$ cat src/rtl/mops_issue_scheduler_pkg.sv
// Shared control types for the BN254 pairing datapath: micro-op fields, issue FSM states
// and pipeline latency constants used by the issue scheduler.
package mops_issue_scheduler_pkg;

    // Stage latencies: read, preadd, QPMM, cmul, postadd, write, RAM write-enable.
    localparam int LAT_READ    = 2;
    localparam int LAT_PREADD  = 1;
    localparam int LAT_QPMM    = 4;
    localparam int LAT_CMUL    = 58;
    localparam int LAT_POSTADD = 1;
    localparam int LAT_WRITE   = 2;
    localparam int LAT_WE      = 1;

    localparam int SCHED_PIPE_DEPTH  = LAT_READ + LAT_PREADD + LAT_QPMM + LAT_CMUL +
                                       LAT_POSTADD + LAT_WRITE + LAT_WE;
    localparam int SCHED_ADDR_W      = 9;
    localparam int SCHED_CTRL_W      = 16;
    localparam int SCHED_PC_W        = 12;
    localparam int SCHED_ENTRY_SHIFT = 8;

    // Opaque pm/cm/pom/pos/me control bits carried through to the datapath.
    typedef logic [SCHED_CTRL_W-1:0] micro_ops_t;

    typedef struct packed {
        logic                    last;
        logic                    we;
        logic [SCHED_ADDR_W-1:0] dst;
        logic [SCHED_ADDR_W-1:0] src1;
        logic [SCHED_ADDR_W-1:0] src0;
        micro_ops_t              ctrl;
    } sched_op_t;

    typedef enum logic [1:0] {
        S_IDLE  = 2'd0,
        S_PRIME = 2'd1,
        S_ISSUE = 2'd2,
        S_DRAIN = 2'd3
    } sched_state_e;

endpackage

$ cat src/rtl/mops_issue_scheduler_hazard_scoreboard.sv
// In-flight destination scoreboard: shift register of issued ops (index 0 = age 1) with a
// parallel RAW compare against the op waiting to issue. Built only with HAZARD_CHECK_EN.
`ifdef HAZARD_CHECK_EN
module mops_issue_scheduler_hazard_scoreboard
    import mops_issue_scheduler_pkg::*;
#(
    parameter int DEPTH  = SCHED_PIPE_DEPTH,
    parameter int ADDR_W = SCHED_ADDR_W
) (
    input  logic              clk,
    input  logic              rstn_i,
    input  logic              clear_i,
    input  logic              push_i,
    input  logic              push_we_i,
    input  logic [ADDR_W-1:0] push_dst_i,
    input  logic [ADDR_W-1:0] src0_i,
    input  logic [ADDR_W-1:0] src1_i,
    output logic              hazard_o,
    output logic              any_valid_o
);
    logic [DEPTH-1:0]             inflight_q;
    logic [DEPTH-1:0]             writes_q;
    logic [DEPTH-1:0][ADDR_W-1:0] dst_q;
    logic [DEPTH-1:0]             match;

    // inflight_q tracks every issued op so drain timing does not depend on we;
    // only writes_q entries can ever raise a hazard.
    always_ff @(posedge clk) begin
        if (!rstn_i || clear_i) begin
            inflight_q <= '0;
            writes_q   <= '0;
        end else begin
            inflight_q <= {inflight_q[DEPTH-2:0], push_i};
            writes_q   <= {writes_q[DEPTH-2:0], push_i & push_we_i};
        end
    end

    always_ff @(posedge clk) begin
        dst_q <= {dst_q[DEPTH-2:0], push_dst_i};
    end

    for (genvar gi = 0; gi < DEPTH; gi++) begin : g_cmp
        assign match[gi] = writes_q[gi] &&
                           ((dst_q[gi] == src0_i) || (dst_q[gi] == src1_i));
    end

    assign hazard_o    = |match;
    assign any_valid_o = |inflight_q;

endmodule
`endif

$ cat src/rtl/mops_issue_scheduler.sv
// Issue-stage scheduler: fetches micro-ops from the program ROM and issues them in order,
// one per cycle. RAW hazard stalling and stall_cnt are enabled by HAZARD_CHECK_EN.
module mops_issue_scheduler
    import mops_issue_scheduler_pkg::*;
#(
    parameter int PIPE_DEPTH  = SCHED_PIPE_DEPTH,
    parameter int ADDR_W      = SCHED_ADDR_W,
    parameter int CTRL_W      = SCHED_CTRL_W,
    parameter int PC_W        = SCHED_PC_W,
    parameter int ENTRY_SHIFT = SCHED_ENTRY_SHIFT
) (
    input  logic            clk,
    input  logic            rstn,
    input  logic            abort,
    input  logic            start,
    input  logic [3:0]      n_func,
    output logic [PC_W-1:0] prog_addr,
    output logic            prog_en,
    input  sched_op_t       prog_data,
    output logic            issue_valid,
    output sched_op_t       issue_op,
    output logic            busy,
    output logic            done,
    output logic [23:0]     stall_cnt
);
    // The op record layout is fixed in the package; the width parameters must agree with it.
    if (ADDR_W != SCHED_ADDR_W || CTRL_W != SCHED_CTRL_W) begin : g_width_check
        $error("ADDR_W/CTRL_W must match sched_op_t field widths");
    end

    sched_state_e    state_q, state_d;
    logic [PC_W-1:0] pc_q, pc_d;
    sched_op_t       op_q, op_d;
    logic            prime_wait_q, prime_wait_d;
    logic [PC_W-1:0] entry_pc;
    logic            hazard;
    logic            drain_empty;

    assign entry_pc  = PC_W'(n_func) << ENTRY_SHIFT;
    assign prog_addr = pc_q;

    always_ff @(posedge clk) begin
        if (!rstn || abort) begin
            state_q      <= S_IDLE;
            pc_q         <= '0;
            op_q         <= '0;
            prime_wait_q <= 1'b0;
        end else begin
            state_q      <= state_d;
            pc_q         <= pc_d;
            op_q         <= op_d;
            prime_wait_q <= prime_wait_d;
        end
    end

    // PRIME spans two cycles: the first waits out the ROM read of the entry op while the
    // second fetch is already issued, so ISSUE always finds the next op on prog_data.
    always_comb begin
        state_d      = state_q;
        pc_d         = pc_q;
        op_d         = op_q;
        prime_wait_d = prime_wait_q;
        prog_en      = 1'b0;
        issue_valid  = 1'b0;
        done         = 1'b0;
        case (state_q)
            S_IDLE: begin
                if (start) begin
                    pc_d         = entry_pc;
                    prime_wait_d = 1'b1;
                    state_d      = S_PRIME;
                end
            end
            S_PRIME: begin
                prog_en = 1'b1;
                pc_d    = pc_q + 1'b1;
                if (prime_wait_q) begin
                    prime_wait_d = 1'b0;
                end else begin
                    op_d    = prog_data;
                    state_d = S_ISSUE;
                end
            end
            S_ISSUE: begin
                // On a stall prog_en stays low so the ROM keeps presenting the next op.
                if (!hazard) begin
                    issue_valid = 1'b1;
                    if (op_q.last) begin
                        state_d = S_DRAIN;
                    end else begin
                        op_d    = prog_data;
                        prog_en = 1'b1;
                        pc_d    = pc_q + 1'b1;
                    end
                end
            end
            S_DRAIN: begin
                if (drain_empty) begin
                    done    = 1'b1;
                    state_d = S_IDLE;
                end
            end
            default: state_d = S_IDLE;
        endcase
    end

    always_comb begin
        issue_op = '0;
        if (issue_valid) begin
            issue_op = op_q;
        end
    end

    assign busy = (state_q != S_IDLE) && !done;

`ifdef HAZARD_CHECK_EN
    logic        sb_hazard;
    logic        sb_any_valid;
    logic        start_accept;
    logic [23:0] stall_cnt_q;

    mops_issue_scheduler_hazard_scoreboard #(
        .DEPTH  (PIPE_DEPTH),
        .ADDR_W (ADDR_W)
    ) u_scoreboard (
        .clk         (clk),
        .rstn_i      (rstn),
        .clear_i     (abort),
        .push_i      (issue_valid),
        .push_we_i   (op_q.we),
        .push_dst_i  (op_q.dst),
        .src0_i      (op_q.src0),
        .src1_i      (op_q.src1),
        .hazard_o    (sb_hazard),
        .any_valid_o (sb_any_valid)
    );

    assign hazard       = (state_q == S_ISSUE) && sb_hazard;
    assign drain_empty  = !sb_any_valid;
    assign start_accept = (state_q == S_IDLE) && start;

    always_ff @(posedge clk) begin
        if (!rstn || abort) begin
            stall_cnt_q <= '0;
        end else if (start_accept) begin
            stall_cnt_q <= '0;
        end else if (hazard) begin
            stall_cnt_q <= stall_cnt_q + 24'd1;
        end
    end

    assign stall_cnt = stall_cnt_q;
`else
    localparam int DRAIN_W = $clog2(PIPE_DEPTH + 1);

    logic [DRAIN_W-1:0] drain_cnt_q;

    // Loaded on the final issue; reaches zero exactly PIPE_DEPTH cycles later.
    always_ff @(posedge clk) begin
        if (!rstn || abort) begin
            drain_cnt_q <= '0;
        end else if (issue_valid && op_q.last) begin
            drain_cnt_q <= DRAIN_W'(PIPE_DEPTH);
        end else if (state_q == S_DRAIN && drain_cnt_q != '0) begin
            drain_cnt_q <= drain_cnt_q - 1'b1;
        end
    end

    assign hazard      = 1'b0;
    assign drain_empty = (drain_cnt_q == '0);
    assign stall_cnt   = '0;
`endif

endmodule

$ cat config.mk
export PLATFORM = asap7
export DESIGN_NAME = mops_issue_scheduler
export DESIGN_NICKNAME = d
export VERILOG_FILES = /design/src/rtl/mops_issue_scheduler_pkg.sv /design/src/rtl/mops_issue_scheduler_hazard_scoreboard.sv /design/src/rtl/mops_issue_scheduler.sv
export SDC_FILE = /design/constraint.sdc
export NUM_CORES = 1
export LEC_CHECK = 0
export BUFFER_PORTS_ARGS = -buffer_cell BUFx4_ASAP7_75t_R
export CORE_ASPECT_RATIO = 0.9
export CORE_MARGIN = 1.2
export CORE_UTILIZATION = 45
export CORNER = WC
export DETAILED_ROUTE_END_ITERATION = 7
export MAX_ROUTING_LAYER = M5
export PLACE_DENSITY_LB_ADDON = 0.25
export RECOVER_POWER = 25
export SYNTH_ARGS = -nofsm -noshare
export SYNTH_HDL_FRONTEND = slang
export SYNTH_SLANG_ARGS = --single-unit
$ cat constraint.sdc
# times in ps, capacitances in fF
create_clock -name clk -period 500 [get_ports clk]
set_clock_uncertainty 20 [all_clocks]
set_input_delay 25 -clock clk [delete_from_list [all_inputs] [get_ports clk]]
set_output_delay 25 -clock clk [all_outputs]
set_load 5 [all_outputs]
==> results of run 1 <==
[metal layers]
layer	routed length (microns)	track usage [%]	vias to the layer above	share of wire [%]
M2	467	18.82	2044	41
M5	76	4.129	0	6.7
M4	89	2.150	100	7.8
M6	0	-	0	0
M1	-	-	1672	-
M3	504	14.70	267	44
M7	0	-	-	0
[area by class of cell]
cell class | count | area share (%)
flip-flops and latches | 67 | 27.88
well taps | 74 | 3.074
clock inverters | 1 | 0.1039
repair buffers | 178 | 23.49
clock buffers | 14 | 2.140
tie cells | 24 | 1.496
multi-input cells | 289 | 40.44
inverters | 22 | 1.371
[power by group through the flow]
stage	registers (mW)	logic, mW	clock network, mW
floorplan	0.135	0.0319	0
global placement	0.135	0.0398	0
detailed placement	0.135	0.0400	0
CTS	0.130	0.0462	0.0843
global route	0.130	0.0485	0.0888
finish	0.130	0.0463	0.0832
[logic make-up (layout without fill, tap and decap cells)]
logic type,after synthesis,in the layout,synth area share [%]
compound gates,89,89,18.98
xor+xnor,5,5,1.521
buf+inv,76,215,9.433
flops,67,67,37.07
other cells,1,24,0.08299
simple gates,195,195,32.92
[worst max path at each step]
stage | slack [ps] | start | end
3_3_place_gp | 59 | state_q[1] | op_q[9]
6_report | 22 | state_q[0] | issue_op[0]
2_1_floorplan | 94 | prog_addr[2] | prog_addr[8]
3_5_place_dp | 51 | state_q[1] | issue_op[42]
5_1_grt | -3 | state_q[0] | issue_op[34]
4_1_cts | 2 | drain_cnt_q[1] | busy
[synth_stat cells]
cell type / count / area (sq um)
OR4x1: 6 / 0.6124
AND4x1: 1 / 0.1021
NOR3x1: 1 / 0.1604
AND5x1: 3 / 0.3499
OR3x1: 6 / 0.5249
AOI21x1: 5 / 0.5832
AND3x1: 9 / 0.7873
BUFx3: 5 / 0.4374
AND2x2: 56 / 4.899
INVx1: 22 / 0.9623
OA211x2: 7 / 0.8165
XNOR2x2: 4 / 0.6415
NOR2x1: 98 / 8.573
OA21x2: 52 / 5.307
OA31x2: 2 / 0.4374
NAND2x1: 11 / 0.9623
OAI22x1: 1 / 0.1458
DFFHQNx1: 67 / 19.54
OR5x1: 1 / 0.1166
AO32x1: 2 / 0.2333
AOI211x1: 2 / 0.3499
BUFx2: 49 / 3.572
AO21x1: 10 / 0.8748
TIELOx1: 1 / 0.04374
OA222x2: 1 / 0.1750
OAI21x1: 4 / 0.4666
XOR2x2: 1 / 0.1604
OR2x2: 3 / 0.2624
AOI221x1: 3 / 0.6124
[flip-flops by register name, summed over array words and instances, names as in the netlist]
register	flops
drain_cnt_q	7
prime_wait_q	1
prog_addr	12
state_q	2
op_q	45
[worst min-delay path, stage by stage]
cell and delay [ps]:
BUFx4 33, OR3x1 42, AND5x1 40
[through the flow]
step	area, sq um	worst slack, ps	hold slack, ps
6_report	70.19	21.58	9.541
5_1_grt	70.19	-2.619	2.812
4_1_cts	69.91	2.251	4.404
3_5_place_dp	64.21	50.55	76.84
3_3_place_gp	64.21	58.62	75.65
2_1_floorplan	53.71	94.09	25.33
[repair_timing]
item | CTS | global route
setup buffers | 4 | 0
endpoints found under the hold margin | 50 | 0
endpoints found under the setup margin | 48 | 22
hold buffers | 52 | 0
gates cloned | 0 | 0
gates resized for setup | 3 | 4
[placed cells by master (no fill, tap or decap), types with 3 or more instances in the layout]
cell,instances
INVx1,22
AO21x1,10
AOI221x1,3
DFFHQNx1,65
NAND2x1,11
AND2x2,56
BUFx2,62
TIELOx1,24
NOR2x1,97
OA211x2,7
OR3x1,6
OR2x2,3
XNOR2x2,4
OA21x2,52
AND3x1,9
BUFx4,122
OR4x1,6
AOI21x1,5
OAI21x1,4
==> metrics.log, run 1 <==
INFO  metric cts_inserted_buffers = 9
INFO  metric critical-path-slowest-cell = DFFHQNx2
INFO  metric swShare = 25.78%
INFO  metric finalSetupViolCount = 0
INFO  metric area_growth = 33.17%
INFO  metric syn-instance-count = 433
INFO  metric ctsLongestPathBuffers = 2
INFO  metric largest_net_degree_at_the_start_of_global_routing = 46
INFO  metric timing.rr.end = op_q[7]
INFO  metric drtPass1Iterations = 3
INFO  metric detailroute.via_count = 4083
INFO  metric synthDistinctLibCells = 29
INFO  metric worst-endpoint-arrival = 433 ps
INFO  metric seqCellArea = 19.57 sq um
INFO  metric path_delay_family = buffers and inverters
INFO  metric final.fill_count = 606
INFO  metric io_pins = 138
INFO  metric synthesis.area = 52.71 sq um
INFO  metric clock_power_share = 32.0%
INFO  metric final_core_utilization = 61.96%
INFO  metric post_drt_via_cell_ratio = 6.103
INFO  metric count_of_final_hold_check_violations = 0
INFO  metric end_kind = primary output
INFO  metric max_slew_violation_count = 0
INFO  metric area_used_by_multi_input_combinational_logic = 28.39 sq um
INFO  metric switching_power = 67.00 uW
INFO  metric p_total = 259.9 uW
INFO  metric dp.final_hpwl = 814.3 microns
INFO  metric antenna_violating_nets_post_route = 0
INFO  metric timing.critical_path.slowest_cell_delay = 101 ps
INFO  metric timing.max_slew.rel_slack = 50.59%
INFO  metric grt.overflow.total = 0
INFO  metric pwr_density_cell = 3703 nW/um^2
INFO  metric via_count_of_the_first_global_routing_pass = 3946
INFO  metric critPathRequiredTime = 455 ps
INFO  metric setup_tns = 0 ps
INFO  metric cts_root_buf = BUFx4
INFO  metric timing.setup.critical_path_class = reg2out
INFO  metric gp_routability_congestion = 0.5832
INFO  metric worst-path-stages = 5
INFO  metric grt_pass1_wl = 1867 microns
INFO  metric min_delay_worst_endpoint = prog_addr[8]
INFO  metric placedCellCount = 598
INFO  metric crit_path_cell_trace = BUFx2 > NAND2x1 > BUFx3 > NOR2x1 > BUFx4
INFO  metric tritoncts = done
INFO  metric maxClockFrequency = 2.090 GHz
INFO  metric postSynthRegisterBits = 67
INFO  metric wire_length_per_cell_after_detailed_routing = 1.701 microns
INFO  metric cap_viol_max_count = 0
INFO  metric post_route_cells_drive_above_1_share = 54.29%
INFO  metric power.combinational.fraction = 17.8%
INFO  metric final_critical_path_share_of_the_clock_period = 95.68%
INFO  metric layout.nets = 644
INFO  metric die_height = 12.67 microns
INFO  metric worst_setup_hold_path_clk_slew = 31 ps
INFO  metric antenna_cells = 0
INFO  metric r2r_startpoint = state_q[0]
INFO  metric timing.final.crit_period = 478.4 ps
INFO  metric totalWireLength = 1138 microns
INFO  metric drt_drc_violations_left = 0
INFO  metric fp.dieW = 13.81 microns
INFO  metric worst_hold_path.num_cells = 3
INFO  metric floorplan.initialDensity = 46.53%
INFO  metric run_status = complete, no violations
INFO  metric finalNonFillerCells = 669
INFO  metric p_seq_share = 50.2%
INFO  metric hp-start = n_func[0]
INFO  metric p_int = 191.8 uW
INFO  metric seq_area_frac_synth = 37.07%
INFO  metric worst_setup_path_start_kind = register
INFO  metric num_rows = 37
INFO  metric worst_skew_pair.late_latency = 89 ps
INFO  metric critical_path_buf_inv_count = 3
INFO  metric htree_num_levels = 3
INFO  metric yosys_warnings = 1
INFO  metric p_leak = 1096 nW
INFO  metric peak_vdd_ir = 1.349 mV
INFO  metric worst_hold_path_type = in2reg
INFO  metric dieArea = 174.9 sq um
INFO  metric timing.critical_path.fanout_max = 17
INFO  metric reg2reg_slack = 65 ps
INFO  metric io_buffers = 113
INFO  metric worst_pin_slew = 158.1 ps
INFO  metric postSynthAreaPerCell = 0.1217 sq um
INFO  metric track_usage = 10.54%
INFO  metric rr_worst_depth = 6
INFO  metric rsz_0062_raised_after_global_routing = yes
INFO  metric dr.first_iter.drc_count = 70
INFO  metric floorplan.core_area = 113.3 sq um
INFO  metric clkSinkCount = 67
No activity file was read; power rests on OpenSTA's default activity.
==> run 2: changes to the inputs <==
==> constraint.sdc (replaced) <==
# times in ps, capacitances in fF
create_clock -name clk -period 500 [get_ports clk]
set_clock_uncertainty 20 [all_clocks]
set_input_delay 100 -clock clk [delete_from_list [all_inputs] [get_ports clk]]
set_output_delay 100 -clock clk [all_outputs]
set_load 5 [all_outputs]
==> run 2 against run 1 <==
The flow now finishes with violations (setup timing). Combinational power decreased by 4.5%. Critical path type unchanged. Global-route usage increased by 0.26 points. Critical path depth increased by 1. Sequential power about the same. Worst hold slack improved by 43 ps. Clock power increased by 14%. Critical endpoint is now busy.
==> metrics.log, run 2 (synthesized netlist as in run 1, its figures left out) <==
INFO  metric run_status = finished, violations left
INFO  metric failed_checks = setup timing
INFO  metric antenna_cells = 0 (unchanged)
INFO  metric dp.final_hpwl = 828.9 microns (+1.8%)
INFO  metric rsz_0062_raised_after_global_routing = yes
INFO  metric io_pins = 138 (unchanged)
INFO  metric worst-endpoint-arrival = 397 ps (-36 ps)
INFO  metric gp_routability_congestion = 0.5992 (+2.7%)
INFO  metric ctsLongestPathBuffers = 2 (unchanged)
INFO  metric timing.max_slew.rel_slack = 51.53% (+0.95 points)
INFO  metric worst_pin_slew = 155.1 ps (-3.027 ps)
INFO  metric grt_pass1_wl = 1880 microns (+0.70%)
INFO  metric max_slew_violation_count = 0 (unchanged)
INFO  metric layout_common_cells = 83 x NOR2x1, 74 x BUFx4, 66 x DFFHQNx1
INFO  metric grt_use_m3 = 15.48% (+0.78 points)
INFO  metric pwr_density_cell = 3715 nW/um^2 (+0.33%)
INFO  metric mostFrequentLayoutCell = NOR2x1
INFO  metric detailed_routed_wire_length_on_m4 = 75 microns (-16%)
INFO  metric m3RoutedLength = 539 microns (+6.9%)
INFO  metric finalSetupViolCount = 33 (+33)
INFO  metric worst_hold_path_type = in2reg
INFO  metric detailroute.via_count = 3956 (-3.1%)
INFO  metric floorplan.initialDensity = 46.53% (unchanged)
INFO  metric timing.final.ws_setup = -17.49 ps (-39.08 ps)
INFO  metric critPathRequiredTime = 380 ps (-75 ps)
INFO  metric holdBufCountCts = 0 (-100%)
INFO  metric top_register = op_q
INFO  metric dieArea = 174.9 sq um (unchanged)
INFO  metric wire_length_per_cell_after_detailed_routing = 1.847 microns (+8.6%)
INFO  metric via_count_of_the_first_global_routing_pass = 3916 (-0.76%)
INFO  metric area_growth = 37.73%
INFO  metric floorplan.core_area = 113.3 sq um (unchanged)
INFO  metric cap_viol_max_count = 0 (unchanged)
INFO  metric peak_vdd_ir = 1.288 mV (-4.5%)
INFO  metric tritoncts = done
INFO  metric worst_setup_hold_path_clk_slew = 35 ps (+4 ps)
INFO  metric p_total = 269.7 uW (+3.8%)
INFO  metric drtPass1Iterations = 4 (+1)
INFO  metric maxClockFrequency = 1.932 GHz (-7.6%)
INFO  metric totalWireLength = 1184 microns (+4.0%)
INFO  metric antenna_violating_nets_post_route = 0 (unchanged)
INFO  metric htree_num_levels = 3 (unchanged)
INFO  metric timing.final.crit_period = 517.5 ps (+39.08 ps)
INFO  metric final_critical_path_share_of_the_clock_period = 103.5% (+7.8 points)
INFO  metric p_leak = 1274 nW (+16%)
INFO  metric grt.overflow.total = 0 (unchanged)
INFO  metric worst_setup_path_start_kind = register
INFO  metric dr.first_iter.drc_count = 58 (-17%)
INFO  metric worst_skew_pair.late_latency = 91 ps (+2 ps)
INFO  metric end_kind = primary output
INFO  metric post_drt_via_cell_ratio = 6.172 (+1.1%)
INFO  metric count_of_final_hold_check_violations = 0 (unchanged)
INFO  metric io_buffers = 113 (unchanged)
INFO  metric die_height = 12.67 microns (unchanged)
INFO  metric grt-busiest-layer = M2
INFO  metric fp.dieW = 13.81 microns (unchanged)
INFO  metric final.fill_count = 603 (-0.50%)
INFO  metric placedCellCount = 601 (+0.50%)
INFO  metric timing.setup.critical_path_class = reg2out
INFO  metric max_ffs_per_register = 45 (unchanged)
INFO  metric cts_root_buf = BUFx4
INFO  metric cts_inserted_buffers = 9 (unchanged)
INFO  metric reg2reg_slack = 32 ps (-33 ps)
INFO  metric timing.critical_path.fanout_max = 5 (-12)
INFO  metric drt_drc_violations_left = 0 (unchanged)
INFO  metric wirelength_m2 = 487 microns (+4.3%)
INFO  metric finalNonFillerCells = 641 (-4.2%)
INFO  metric num_rows = 37 (unchanged)
INFO  metric use_m2 = 18.77% (-0.054 points)
INFO  metric post_route_cells_drive_above_1_share = 55.03% (+0.74 points)
INFO  metric largest_net_degree_at_the_start_of_global_routing = 57 (+24%)
INFO  metric clkSinkCount = 67 (unchanged)
INFO  metric track_usage = 10.80% (+0.26 points)
INFO  metric grt_use_m4 = 2.016% (-0.13 points)
INFO  metric layout.nets = 615 (-4.5%)
-- run 2: critical path, stage by stage (launching register included) --
cell	delay (ps)
DFFHQNx2	120
BUFx3	43
NOR2x1	17
AND3x2	46
AND2x4	33
NOR2x2	15
BUFx6f	31
-- run 2: final cells by class --
| type | count | area, sq um | area share (%) |
|---|---|---|---|
| clock buffers | 11 | 1.473 | 2.029 |
| clock inverters | 5 | 0.3937 | 0.5423 |
| inverters | 22 | 1.006 | 1.386 |
| multi-input cells | 289 | 29.23 | 40.27 |
| flip-flops and latches | 67 | 19.55 | 26.93 |
| well taps | 74 | 2.158 | 2.972 |
| tie cells | 24 | 1.050 | 1.446 |
| repair buffers | 149 | 17.73 | 24.42 |
-- run 2: repair_timing --
item	4_1_cts	5_1_grt
gates resized for setup	107	51
gates cloned	3	0
pin swaps	6	0
setup buffers	20	1
setup endpoints to repair	49	49
-- run 2: stage by stage --
stage / TNS [ps] / area [sq um] / setup slack (ps) / hold WS [ps] / utilization, %
floorplan: 0 / 53.71 / 19.99 / 71.30 / -
global placement: 0 / 64.44 / 32.05 / 76.42 / 56.89
detailed placement: 0 / 64.44 / 19.84 / 79.04 / 56.89
CTS: -185.9 / 70.73 / -16.27 / 51.25 / 62.43
global route: -865.3 / 72.59 / -31.78 / 50.51 / 64.08
finish: -222.3 / 72.59 / -17.49 / 52.09 / 64.08
-- run 2: worst paths after layout --
path | start | depth (start not counted) | to
min | start | 3 | prime_wait_q
max reg2reg | state_q[0] | 7 | op_q[6]
min reg2reg | prog_addr[3] | 1 | prog_addr[3]
max | state_q[0] | 6 | busy
-- run 2: power by group --
group	leakage, nW	internal [mW]	total (mW)	switching [mW]
clock network	32.6	0.0475	0.0950	0.0475
logic	1070	0.0209	0.0442	0.0222
registers	171	0.128	0.130	0.00253
total	1270	0.196	0.270	0.0723
-- run 2: metal layers --
metal	vias up	part of all wire, %
M3	234	46
M6	0	0
M4	86	6.3
M2	2021	41
M7	-	0
M1	1615	-
M5	0	6.9
